File: config.mk
export PLATFORM = ihp-sg13g2
export DESIGN_NAME = fir_out_packer
export DESIGN_NICKNAME = d
export VERILOG_FILES = /design/src/rtl/fir_pkg.sv /design/src/rtl/fir_out_fifo.sv /design/src/rtl/fir_out_packer.sv
export SDC_FILE = /design/constraint.sdc
export NUM_CORES = 1
export LEC_CHECK = 0
export BUFFER_PORTS_ARGS = -buffer_cell sg13g2_buf_2
export CAP_MARGIN = 10
export CORE_UTILIZATION = 55
export DETAILED_ROUTE_END_ITERATION = 10
export PLACE_DENSITY = 0.78
export SLEW_MARGIN = 25
export SYNTH_ARGS = -nofsm -noshare
export SYNTH_HDL_FRONTEND = slang
export SYNTH_SLANG_ARGS = --single-unit
File: constraint.sdc
create_clock -name clk -period 1.5 [get_ports clk]
set_input_delay 0.3 -clock clk [delete_from_list [all_inputs] [get_ports clk]]
set_output_delay 0.3 -clock clk [all_outputs]
set_load 0.01 [all_outputs]
File: src/rtl/fir_pkg.sv
// Shared constants and output-FSM state encoding for the FIR output stage.
package fir_pkg;

  localparam int unsigned Y_N_SIZE_DEF = 10;
  localparam int unsigned OUT_SIZE_DEF = 8;

  typedef enum logic [1:0] {
    PK_IDLE = 2'b00,
    PK_LO   = 2'b01,
    PK_HI   = 2'b10
  } pk_state_e;

endpackage

File: src/rtl/fir_out_fifo.sv
// Synchronous sample FIFO; a push while full is accepted when a pop happens on the same edge.
module fir_out_fifo #(
  parameter int unsigned DEPTH = 4,
  parameter int unsigned WIDTH = 10,
  parameter int unsigned LW    = $clog2(DEPTH) + 1
) (
  input  logic             clk,
  input  logic             reset,
  input  logic             push,
  input  logic             pop,
  input  logic [WIDTH-1:0] din,
  output logic [WIDTH-1:0] dout,
  output logic             full,
  output logic             empty,
  output logic [LW-1:0]    level
);

  localparam int unsigned PW = $clog2(DEPTH);

  logic [WIDTH-1:0] r_mem [DEPTH];
  logic [PW-1:0]    r_wptr;
  logic [PW-1:0]    r_rptr;
  logic [LW-1:0]    r_level;
  logic             w_do_push;
  logic             w_do_pop;

  assign full      = (r_level == LW'(DEPTH));
  assign empty     = (r_level == '0);
  assign level     = r_level;
  assign dout      = r_mem[r_rptr];
  assign w_do_pop  = pop && !empty;
  assign w_do_push = push && (!full || w_do_pop);

  // When full, wptr == rptr: the write lands in the slot being popped this edge.
  always_ff @(posedge clk) begin
    if (reset && w_do_push) begin
      r_mem[r_wptr] <= din;
    end
  end

  always_ff @(posedge clk) begin
    if (!reset) begin
      r_wptr  <= '0;
      r_rptr  <= '0;
      r_level <= '0;
    end else begin
      if (w_do_push) begin
        r_wptr <= r_wptr + 1'b1;
      end
      if (w_do_pop) begin
        r_rptr <= r_rptr + 1'b1;
      end
      unique case ({w_do_push, w_do_pop})
        2'b10:   r_level <= r_level + 1'b1;
        2'b01:   r_level <= r_level - 1'b1;
        default: r_level <= r_level;
      endcase
    end
  end

endmodule

File: src/rtl/fir_out_packer.sv
// Buffers signed FIR results and streams each as low byte then sign-extended high byte.
module fir_out_packer
  import fir_pkg::*;
#(
  parameter int unsigned Y_N_SIZE   = Y_N_SIZE_DEF,
  parameter int unsigned OUT_SIZE   = OUT_SIZE_DEF,
  parameter int unsigned FIFO_DEPTH = 4,
  parameter int unsigned LVL_W      = $clog2(FIFO_DEPTH) + 1
) (
  input  logic                clk,
  input  logic                reset,
  input  logic [Y_N_SIZE-1:0] y_n,
  input  logic                y_valid,
  output logic [OUT_SIZE-1:0] m_tdata,
  output logic                m_tvalid,
  input  logic                m_tready,
  output logic                m_tlast,
  input  logic                clr_ovf,
  output logic                overflow,
  output logic [LVL_W-1:0]    fifo_level
);

  localparam int unsigned FLW = $clog2(FIFO_DEPTH) + 1;
  localparam logic [FLW-1:0] LvlOne = FLW'(1);

  if (!((OUT_SIZE < Y_N_SIZE) && (Y_N_SIZE <= 2 * OUT_SIZE))) begin : g_bad_width
    $error("fir_out_packer: need OUT_SIZE < Y_N_SIZE <= 2*OUT_SIZE");
  end
  if ((FIFO_DEPTH < 2) || ((FIFO_DEPTH & (FIFO_DEPTH - 1)) != 0)) begin : g_bad_depth
    $error("fir_out_packer: FIFO_DEPTH must be a power of two >= 2");
  end

  pk_state_e           r_state;
  pk_state_e           w_state_nxt;
  logic                r_ovf;
  logic [Y_N_SIZE-1:0] w_head;
  logic [OUT_SIZE-1:0] w_hi_byte;
  logic [FLW-1:0]      w_level;
  logic                w_full;
  logic                w_empty;
  logic                w_pop;
  logic                w_push;
  logic                w_drop;

  assign w_pop  = (r_state == PK_HI) && m_tready;
  assign w_push = y_valid && (!w_full || w_pop);
  assign w_drop = y_valid && w_full && !w_pop;

  fir_out_fifo #(
    .DEPTH (FIFO_DEPTH),
    .WIDTH (Y_N_SIZE),
    .LW    (FLW)
  ) u_fifo (
    .clk   (clk),
    .reset (reset),
    .push  (w_push),
    .pop   (w_pop),
    .din   (y_n),
    .dout  (w_head),
    .full  (w_full),
    .empty (w_empty),
    .level (w_level)
  );

  // High byte: bits above OUT_SIZE, padded with the sample's sign bit.
  for (genvar i = 0; i < OUT_SIZE; i++) begin : g_hi
    if (i < Y_N_SIZE - OUT_SIZE) begin : g_bit
      assign w_hi_byte[i] = w_head[OUT_SIZE+i];
    end else begin : g_sgn
      assign w_hi_byte[i] = w_head[Y_N_SIZE-1];
    end
  end

  always_comb begin
    w_state_nxt = r_state;
    m_tvalid    = 1'b0;
    m_tdata     = '0;
    m_tlast     = 1'b0;
    unique case (r_state)
      PK_IDLE: begin
        if (!w_empty) w_state_nxt = PK_LO;
      end
      PK_LO: begin
        m_tvalid = 1'b1;
        m_tdata  = w_head[OUT_SIZE-1:0];
        if (m_tready) w_state_nxt = PK_HI;
      end
      PK_HI: begin
        m_tvalid = 1'b1;
        m_tdata  = w_hi_byte;
        m_tlast  = 1'b1;
        // Stay busy if anything remains after this pop, including a same-edge push.
        if (m_tready) begin
          w_state_nxt = ((w_level > LvlOne) || w_push) ? PK_LO : PK_IDLE;
        end
      end
      default: w_state_nxt = PK_IDLE;
    endcase
  end

  always_ff @(posedge clk) begin
    if (!reset) begin
      r_state <= PK_IDLE;
      r_ovf   <= 1'b0;
    end else begin
      r_state <= w_state_nxt;
      if (w_drop) begin
        r_ovf <= 1'b1;
      end else if (clr_ovf) begin
        r_ovf <= 1'b0;
      end
    end
  end

  assign overflow   = r_ovf;
  assign fifo_level = LVL_W'(w_level);

endmodule

==> results of run 1 <==
-- kinds of logic (layout without fill, tap and decap cells) --
group	after synthesis	after routing
flops	52	52
mux	51	51
simple gates	44	44
compound gates	19	19
buf+inv	19	66
xor+xnor	4	4
other cells	1	52
-- registers in the layout, summed over array words and instances (netlist names), named ones only --
name / flops
overflow: 1
r_state: 2
u_fifo.level: 3
u_fifo.r_mem: 40
u_fifo.r_rptr: 2
u_fifo.r_wptr: 2
-- repair_timing --
item	4_1_cts	5_1_grt
gates resized for setup	0	6
setup endpoints to repair	0	8
hold endpoints to repair	0	0
-- through the flow --
step	instance area (um2)	hold WS (ns)	power, mW
6_report	5340	0.275	3.21
5_1_grt	5340	0.255	3.34
4_1_cts	5320	0.268	3.23
3_5_place_dp	5170	0.310	2.71
3_3_place_gp	5170	0.306	2.69
2_1_floorplan	4880	0.293	2.58
-- cell usage after synthesis --
library cell	number
tiehi	1
nor3_1	6
nand2b_1	2
or2_1	1
and3_1	2
nand3b_1	3
buf_4	3
mux4_1	10
inv_1	8
nand2_1	7
dfrbpq_1	52
xnor2_1	4
buf_2	4
and2_1	3
o21ai_1	4
a221oi_1	1
nor2b_1	2
a21o_1	7
nand3_1	2
mux2_1	41
a21oi_1	4
nand4_1	3
a22oi_1	3
or4_1	1
nor2_1	8
buf_1	4
nor4_1	4
-- layout make-up --
cell class                 count  area (um2)
fill                         365        2500
multi-input combinational    118        1800
inverter                       8        43.5
clock inverter                 4        21.8
sequential                    52        2550
clock buffer                   9         131
tie                           52         377
timing repair buffer          45         419
-- report_power, final --
part	switching, mW	internal [mW]
Sequential	0.0989	2.22
Clock	0.294	0.229
Combinational	0.127	0.233
-- critical path: stages, from the launching register on --
cell and delay (ns):
dfrbpq_1 0.25, buf_2 0.18, mux4_1 0.25, a21o_1 0.12
buf_2 0.09
-- routing by layer --
| layer | GRT usage [%] | up-vias |
|---|---|---|
| Metal1 | - | 880 |
| Metal2 | 16.7 | 690 |
| Metal3 | 10.3 | 10 |
| Metal4 | 0 | 0 |
| Metal5 | 0 | - |
-- worst paths after layout --
check	from	depth (start not counted)	slack (ns)	to
min	reset	3	0.27	r_state[0]$_SDFFE_PN0P_
max reg2reg	r_state[1]$_SDFFE_PN0P_	5	0.15	u_fifo.r_mem[0][1]$_DFFE_PP_
max	flop	4	0.08	m_tdata[1]
min reg2reg	u_fifo.r_mem[1][5]$_DFFE_PP_	1	0.32	u_fifo.r_mem[1][5]$_DFFE_PP_
==> results.ini, run 1 <==
[sta]
drv_fanout=0
finalSetupViolCount=0
tns_ns=0
rsz0062_at_grt=false
hold_violations=0
max_clock_freq_mhz=704
fin_worst_skew_ns=0.00479
timing.final.ws_setup_ns=0.0801
finalCritPeriodShare_pct=94.7
worst_pin_slew_ns=0.200
period_needed_ns=1.42
drv_slew=0
relSlewSlack_pct=92.0

[setup_path]
cp.arrival_ns=1.12
worstSetupStartpointType=flop
crit_type=reg2out
crit_fanout=4
endpoint_kind=output pin
cp_data_required_time_ns=1.20

[die]
die_height_um=126
pin_count=29
initial_core_util_pct=57.4
core_mm2=0.00785
row_count=23
n_tap_cell=0
die_w_um=126
dieArea_mm2=0.0158

[route]
wl_um=6870
postRouteAntennaNets=0
drt-initial-drc-count=52
topRoutingLayerUsed=Metal4
dr_wl_metal3_um=3030
dr_wl_metal4_um=31
drt-pass1-iter-count=4
wl_metal2_um=3810
wl_per_cell_um=23.9
dr_total_vias=1580
vias_per_cell=5.49
drc=0

[clocking]
ctsHtreeMaxLevel=3
tritoncts=done
cts_inserted_buffers=9
clock_latency_ns=0.23
hold_buffers=0
cts-root-buf=buf_4
cts_buffer_depth=2
cts.sinks=52
cts_setup_buffers=0
clk_pin_slew_ns=0.05

[grt]
antenna_found_initial=0
grt_pass1_wl_um=11300
grt_overflow=0
grt_pass1_vias=1751
grt_max_degree=9
grtUsageTotal_pct=6.55

[logic_synthesis]
synth_compound_area_share_pct=4.63
yosys_warnings=1
synth_area_leaders=dfrbpq_1 57%, mux2_1 17%, mux4_1 8.5%
synth_area_mm2=0.00451
avgSynthCellArea_um2=23.7
synth_mux_area_share_pct=25.0
ys_ff_latch=52
syn_inst=190
synth_top_area_cell=dfrbpq_1
synthSimpleGateAreaFrac_pct=9.06
ys_seq_area_share_pct=56.5
synth_top_cell_area_share_pct=56.5
synth_comb_area_leader=multiplexers
synth_xor_area_share_pct=1.29
ys_types=27

[placed_design]
hpwl_um=5230
post-place-cells=275
pre_cts_ws_ns=0.0705
place_congestion=0.462
port_buffers=28

[pwr]
irDropWorstVdd_uv=5630
p_leak_nw=186
power_density_mw_per_mm2=600

[min_path]
hp-class=in2reg

[layout]
layout_commonest_cell=tiehi
diodes=0
drive_gt1_share_pct=16.0
fin_util_pct=68.1
mostFrequentLayoutCells=52 x tiehi, 51 x dfrbpq_1, 41 x mux2_1
fin_nets=301
final_cells=288
syn_to_final_growth_pct=18.6

[job]
drv_cap=0

[run_status]
run_status=completed

Power figures use the tool's default switching activity.
==> run 2: changes to the inputs <==
==> constraint.sdc (replaced) <==
create_clock -name clk -period 1.5 [get_ports clk]
set_input_delay 0.075 -clock clk [delete_from_list [all_inputs] [get_ports clk]]
set_output_delay 0.075 -clock clk [all_outputs]
set_load 0.01 [all_outputs]
==> run 2 against run 1 <==
Net effect: combinational power hardly changed; utilization fell by 0.53 points; largest power group unchanged; first-iteration DRC count increased by 17%; sequential power barely moved; non-clock buffer count fell by 2; routed wire length up 1.2%.
==> results.ini, run 2 (synthesis gave the netlist of run 1 again) <==
[run_status]
run_status=completed

[sta]
worst_pin_slew_ns=0.262  ; +0.0625 ns
hold_violations=0  ; unchanged
timing.final.ws_setup_ns=0.144  ; +0.0634 ns
whs_ns=0.0480  ; -0.227 ns
tns_ns=0  ; unchanged
relSlewSlack_pct=89.5  ; -2.5 points
rsz0062_at_grt=false
period_needed_ns=1.36  ; -0.0634 ns
max_clock_freq_mhz=737  ; +4.7%
finalSetupViolCount=0  ; unchanged
fin_worst_skew_ns=0.00510  ; +0.000309 ns
drv_slew=0  ; unchanged
drv_fanout=0  ; unchanged
finalCritPeriodShare_pct=90.4  ; -4.2 points

[clocking]
cts_inserted_buffers=9  ; unchanged
cts.sinks=52  ; unchanged
clk_pin_slew_ns=0.05  ; about the same
cts_buffer_depth=2  ; unchanged
cts-root-buf=buf_4
ctsHtreeMaxLevel=3  ; unchanged
clock_latency_ns=0.24  ; about the same
cts_setup_buffers=0  ; unchanged
tritoncts=done
hold_buffers=0  ; unchanged
cts_resized=0  ; unchanged

[layout]
fin_nets=299  ; -0.66%
diodes=0  ; unchanged
syn_to_final_growth_pct=17.6
register_area_mm2=0.00255  ; unchanged
final_cells=286  ; -0.69%
top_register=u_fifo.r_mem
fin_util_pct=67.6  ; -0.53 points
largest_reg_flops=40  ; unchanged
layout_commonest_cell=tiehi
multi_input_area_mm2=0.00180  ; -0.10%
drive_gt1_share_pct=13.6  ; -2.3 points
fillers=356  ; -2.5%
final_cell_area_mm2=0.00530  ; -0.78%
mostFrequentLayoutCells=52 x tiehi, 51 x dfrbpq_1, 41 x mux2_1

[route]
drt-initial-drc-count=61  ; +17%
wl_um=6960  ; +1.2%
wl_per_cell_um=24.3  ; +1.9%
drt-pass1-iter-count=4  ; unchanged
dr_wl_metal4_um=99  ; +220%
dr_total_vias=1604  ; +1.5%
vias_per_cell=5.61  ; +2.2%
wl_metal2_um=3950  ; +3.8%
drc=0  ; unchanged
dr_wl_metal3_um=2900  ; -4.2%
postRouteAntennaNets=0  ; unchanged

[pwr]
fin_total_pwr_mw=3.21  ; about the same
irDropWorstVdd_uv=6270  ; +11%
swShare_pct=16.3  ; +0.11 points
p_int_mw=2.68  ; about the same
power_density_mw_per_mm2=605  ; +0.83%
clkPwrFrac_pct=16.4  ; about the same
p_leak_nw=189  ; +1.9%
p_sw_mw=0.523  ; +0.72%
combPwrFrac_pct=11.2  ; about the same
seq_power_share_pct=72.3  ; -0.2 points

[setup_path]
crit_type=reg2reg
endpoint_kind=flop
crit_fanout=7  ; +3
cp.arrival_ns=1.48  ; +0.36 ns
rr_worst_depth=5  ; unchanged
worstSetupStartpointType=flop
r2r_setup_slack_ns=0.14  ; about the same
cp_data_required_time_ns=1.62  ; +0.42 ns

[placed_design]
post-place-cells=273  ; -0.73%
place_congestion=0.462  ; about the same
hpwl_um=5260  ; +0.55%
port_buffers=28  ; unchanged
placed_cell_area_mm2=0.00515  ; -0.42%
pre_cts_ws_ns=0.167  ; +0.0968 ns

[die]
dieArea_mm2=0.0158  ; unchanged
initial_core_util_pct=57.4  ; unchanged
die_height_um=126  ; unchanged
pin_count=29  ; unchanged
n_tap_cell=0  ; unchanged
row_count=23  ; unchanged
die_w_um=126  ; unchanged
core_mm2=0.00785  ; unchanged

[min_path]
whs_path_depth=2  ; -1
hp-class=in2reg

[grt]
grt_overflow=0  ; unchanged
grt_max_degree=9  ; unchanged
grtUsageTotal_pct=6.56  ; +0.013 points
antenna_found_initial=0  ; unchanged
grt_pass1_wl_um=11000  ; -2.5%
grt_pass1_vias=1687  ; -3.7%

[job]
drv_cap=0  ; unchanged

[run 2: critical path, stage by stage (launching register included)]
cell and delay, ns:
dfrbpq_1 0.23, nand3b_1 0.17, and3_1 0.17, nor4_1 0.23, buf_1 0.23, mux2_1 0.20
[run 2: worst paths after layout]
kind / startpoint / endpoint
worst max register to register: r_state[0]$_SDFFE_PN0P_ / u_fifo.r_mem[0][4]$_DFFE_PP_
worst min register to register: u_fifo.r_mem[2][2]$_DFFE_PP_ / u_fifo.r_mem[2][2]$_DFFE_PP_
worst max-delay path: r_state[0]$_SDFFE_PN0P_ / u_fifo.r_mem[0][4]$_DFFE_PP_
worst min-delay path: y_n[6] / u_fifo.r_mem[0][6]$_DFFE_PP_
[run 2: power by group through the flow]
stage / clock network (mW) / logic, mW / registers (mW)
6_report: 0.527 / 0.360 / 2.32
5_1_grt: 0.597 / 0.396 / 2.34
4_1_cts: 0.542 / 0.361 / 2.32
3_5_place_dp: 0 / 0.359 / 2.35
3_3_place_gp: 0 / 0.350 / 2.34
2_1_floorplan: 0 / 0.274 / 2.31
[run 2: final cells by class]
| cell class | instances | share of cell area (%) |
|---|---|---|
| tie cells | 52 | 7.12 |
| repair buffers | 43 | 7.15 |
| flip-flops and latches | 52 | 48.1 |
| inverters | 8 | 0.821 |
| multi-input cells | 118 | 33.9 |
| clock inverters | 4 | 0.411 |
| clock buffers | 9 | 2.46 |
[run 2: per-layer routing]
layer | up-vias | GRT usage [%] | part of all wire [%]
Metal2 | 702 | 17.8 | 57
Metal5 | - | 0 | 0
Metal1 | 878 | - | -
Metal4 | 0 | 0 | 1.4
Metal3 | 24 | 9.51 | 42
==> run 3: changes to the inputs <==
--- a/config.mk
+++ b/config.mk
@@ -7,9 +7,9 @@
 export LEC_CHECK = 0
 export BUFFER_PORTS_ARGS = -buffer_cell sg13g2_buf_2
 export CAP_MARGIN = 10
-export CORE_UTILIZATION = 55
+export CORE_UTILIZATION = 45
 export DETAILED_ROUTE_END_ITERATION = 10
-export PLACE_DENSITY = 0.78
+export PLACE_DENSITY = 0.66
 export SLEW_MARGIN = 25
 export SYNTH_ARGS = -nofsm -noshare
 export SYNTH_HDL_FRONTEND = slang
==> run 3 against run 2 <==
Net effect: power is essentially flat; critical path type is now reg2out; largest power group unchanged; maximum frequency increased by 2.0%; register-to-register slack better by 0.08 ns; clock power is essentially flat; routed wire length grew 2.4%; die area up 16%; critical endpoint is now m_tdata[1]; largest cell class unchanged; design area decreased by 0.14%.
==> results.ini, run 3 (synthesis gave the netlist of run 1 again) <==
[run_status]
run_status=completed

[setup_path]
worstSetupStartpointType=flop
cp.arrival_ns=1.26  ; -0.22 ns
crit_type=reg2out
cp_data_required_time_ns=1.42  ; -0.20 ns
crit-reg2reg-launch=r_state[1]$_SDFFE_PN0P_
r2r_setup_slack_ns=0.22  ; +0.08 ns
rr_worst_depth=5  ; unchanged
worstReg2RegEnd=u_fifo.r_mem[0][8]$_DFFE_PP_
crit_fanout=7  ; unchanged
endpoint_kind=output pin

[layout]
top_register=u_fifo.r_mem
largest_reg_flops=40  ; unchanged
register_area_mm2=0.00255  ; about the same
syn_to_final_growth_pct=17.5
fin_nets=300  ; +0.33%
fillers=545  ; +53%
diodes=0  ; unchanged
mostFrequentLayoutCells=52 x dfrbpq_1, 52 x tiehi, 41 x mux2_1
drive_gt1_share_pct=13.6  ; -0.048 points
multi_input_area_mm2=0.00180  ; unchanged

[placed_design]
port_buffers=28  ; unchanged
hpwl_um=5400  ; +2.7%
place_congestion=0.462  ; -0.11%

[sta]
finalSetupViolCount=0  ; unchanged
relSlewSlack_pct=88.8  ; -0.78 points
drv_fanout=0  ; unchanged
fin_worst_skew_ns=0.00416  ; -0.000932 ns
max_clock_freq_mhz=752  ; +2.0%
drv_slew=0  ; unchanged
period_needed_ns=1.33  ; -0.0264 ns
worst_pin_slew_ns=0.282  ; +0.0194 ns
tns_ns=0  ; unchanged
finalCritPeriodShare_pct=88.7  ; -1.8 points
rsz0062_at_grt=false
hold_violations=0  ; unchanged

[clocking]
cts-root-buf=buf_4
clock_latency_ns=0.23  ; about the same
cts_setup_buffers=0  ; unchanged
cts_inserted_buffers=9  ; unchanged
clk_pin_slew_ns=0.05  ; about the same
cts.sinks=52  ; unchanged
hold_buffers=0  ; unchanged
ctsHtreeMaxLevel=3  ; unchanged
tritoncts=done
cts_buffer_depth=2  ; unchanged
cts_resized=0  ; unchanged

[pwr]
irDropWorstVdd_uv=5360  ; -15%
fin_total_pwr_mw=3.20  ; about the same
power_density_mw_per_mm2=605  ; about the same
p_leak_nw=301  ; +59%

[grt]
antenna_found_initial=0  ; unchanged
grt_pass1_vias=1743  ; +3.3%
grt_overflow=0  ; unchanged
grt_max_degree=9  ; unchanged
grt_pass1_wl_um=11400  ; +3.5%
grtUsageTotal_pct=5.71  ; -0.85 points

[job]
drv_cap=0  ; unchanged

[route]
dr_total_vias=1629  ; +1.6%
wl_per_cell_um=24.8  ; +2.0%
vias_per_cell=5.68  ; +1.2%
drc=0  ; unchanged
drt-pass1-iter-count=4  ; unchanged
wl_um=7120  ; +2.4%
drt-initial-drc-count=84  ; +38%
postRouteAntennaNets=0  ; unchanged

[die]
pin_count=29  ; unchanged
dieArea_mm2=0.0182  ; +16%
die_height_um=135  ; +7.6%
die_w_um=135  ; +7.6%
initial_core_util_pct=46.2  ; -11 points
n_tap_cell=0  ; unchanged
core_mm2=0.00977  ; +24%
row_count=26  ; +13%

[min_path]
hp-class=in2reg
whs_endpoint=u_fifo.r_mem[3][6]$_DFFE_PP_
whs_path_depth=2  ; unchanged
hold_start=y_n[6]

run 3: power breakdown:
group,internal [mW],switching (mW)
sequential,2.22,0.0967
clock,0.229,0.294
combinational,0.230,0.130
total,2.68,0.521
run 3: worst max-delay path by stage:
stage / from / end / slack [ns] / cells past startpoint
after global routing: flop / m_tdata[1] / 0.08 / 4
after detailed placement: r_state[1]$_SDFFE_PN0P_ / u_fifo.r_mem[0][9]$_DFFE_PP_ / 0.23 / 5
after CTS: flop / m_tdata[1] / 0.15 / 4
after global placement: r_state[0]$_SDFFE_PN0P_ / u_fifo.r_mem[0][1]$_DFFE_PP_ / 0.28 / 5
final: flop / m_tdata[1] / 0.17 / 4
after floorplan: r_state[0]$_SDFFE_PN0P_ / u_fifo.r_mem[0][0]$_DFFE_PP_ / 0.34 / 7
run 3: metal layers:
layer / wire length [um] / vias to the layer above / global-route usage [%]
Metal2: 3940 / 737 / 14.6
Metal4: 29 / 0 / 0
Metal1: - / 888 / -
Metal5: 0 / - / 0
Metal3: 3160 / 4 / 8.93
run 3: critical path: stages, from the launching register on:
cell and delay [ns]:
dfrbpq_1 0.28, buf_2 0.25, mux4_1 0.29, a21o_1 0.12, buf_2 0.08
run 3: area by class of cell:
| cell class | count | area share, % |
|---|---|---|
| Clock buffer | 9 | 2.47 |
| Clock inverter | 4 | 0.411 |
| Inverter | 8 | 0.822 |
| Multi-Input combinational cell | 118 | 34.0 |
| Sequential cell | 52 | 48.1 |
| Tie cell | 52 | 7.13 |
| Timing Repair Buffer | 44 | 7.06 |
run 3: through the flow:
stage	utilization (%)	hold WS, ns	std cells	area [um2]	worst slack (ns)
CTS	54.2	0.0472	287	5290	0.148
detailed placement	52.7	0.295	274	5140	0.235
global placement	52.7	0.296	274	5140	0.284
finish	54.2	0.0578	287	5290	0.170
global route	54.2	0.0340	287	5290	0.0810
floorplan	-	0.160	241	4880	0.337
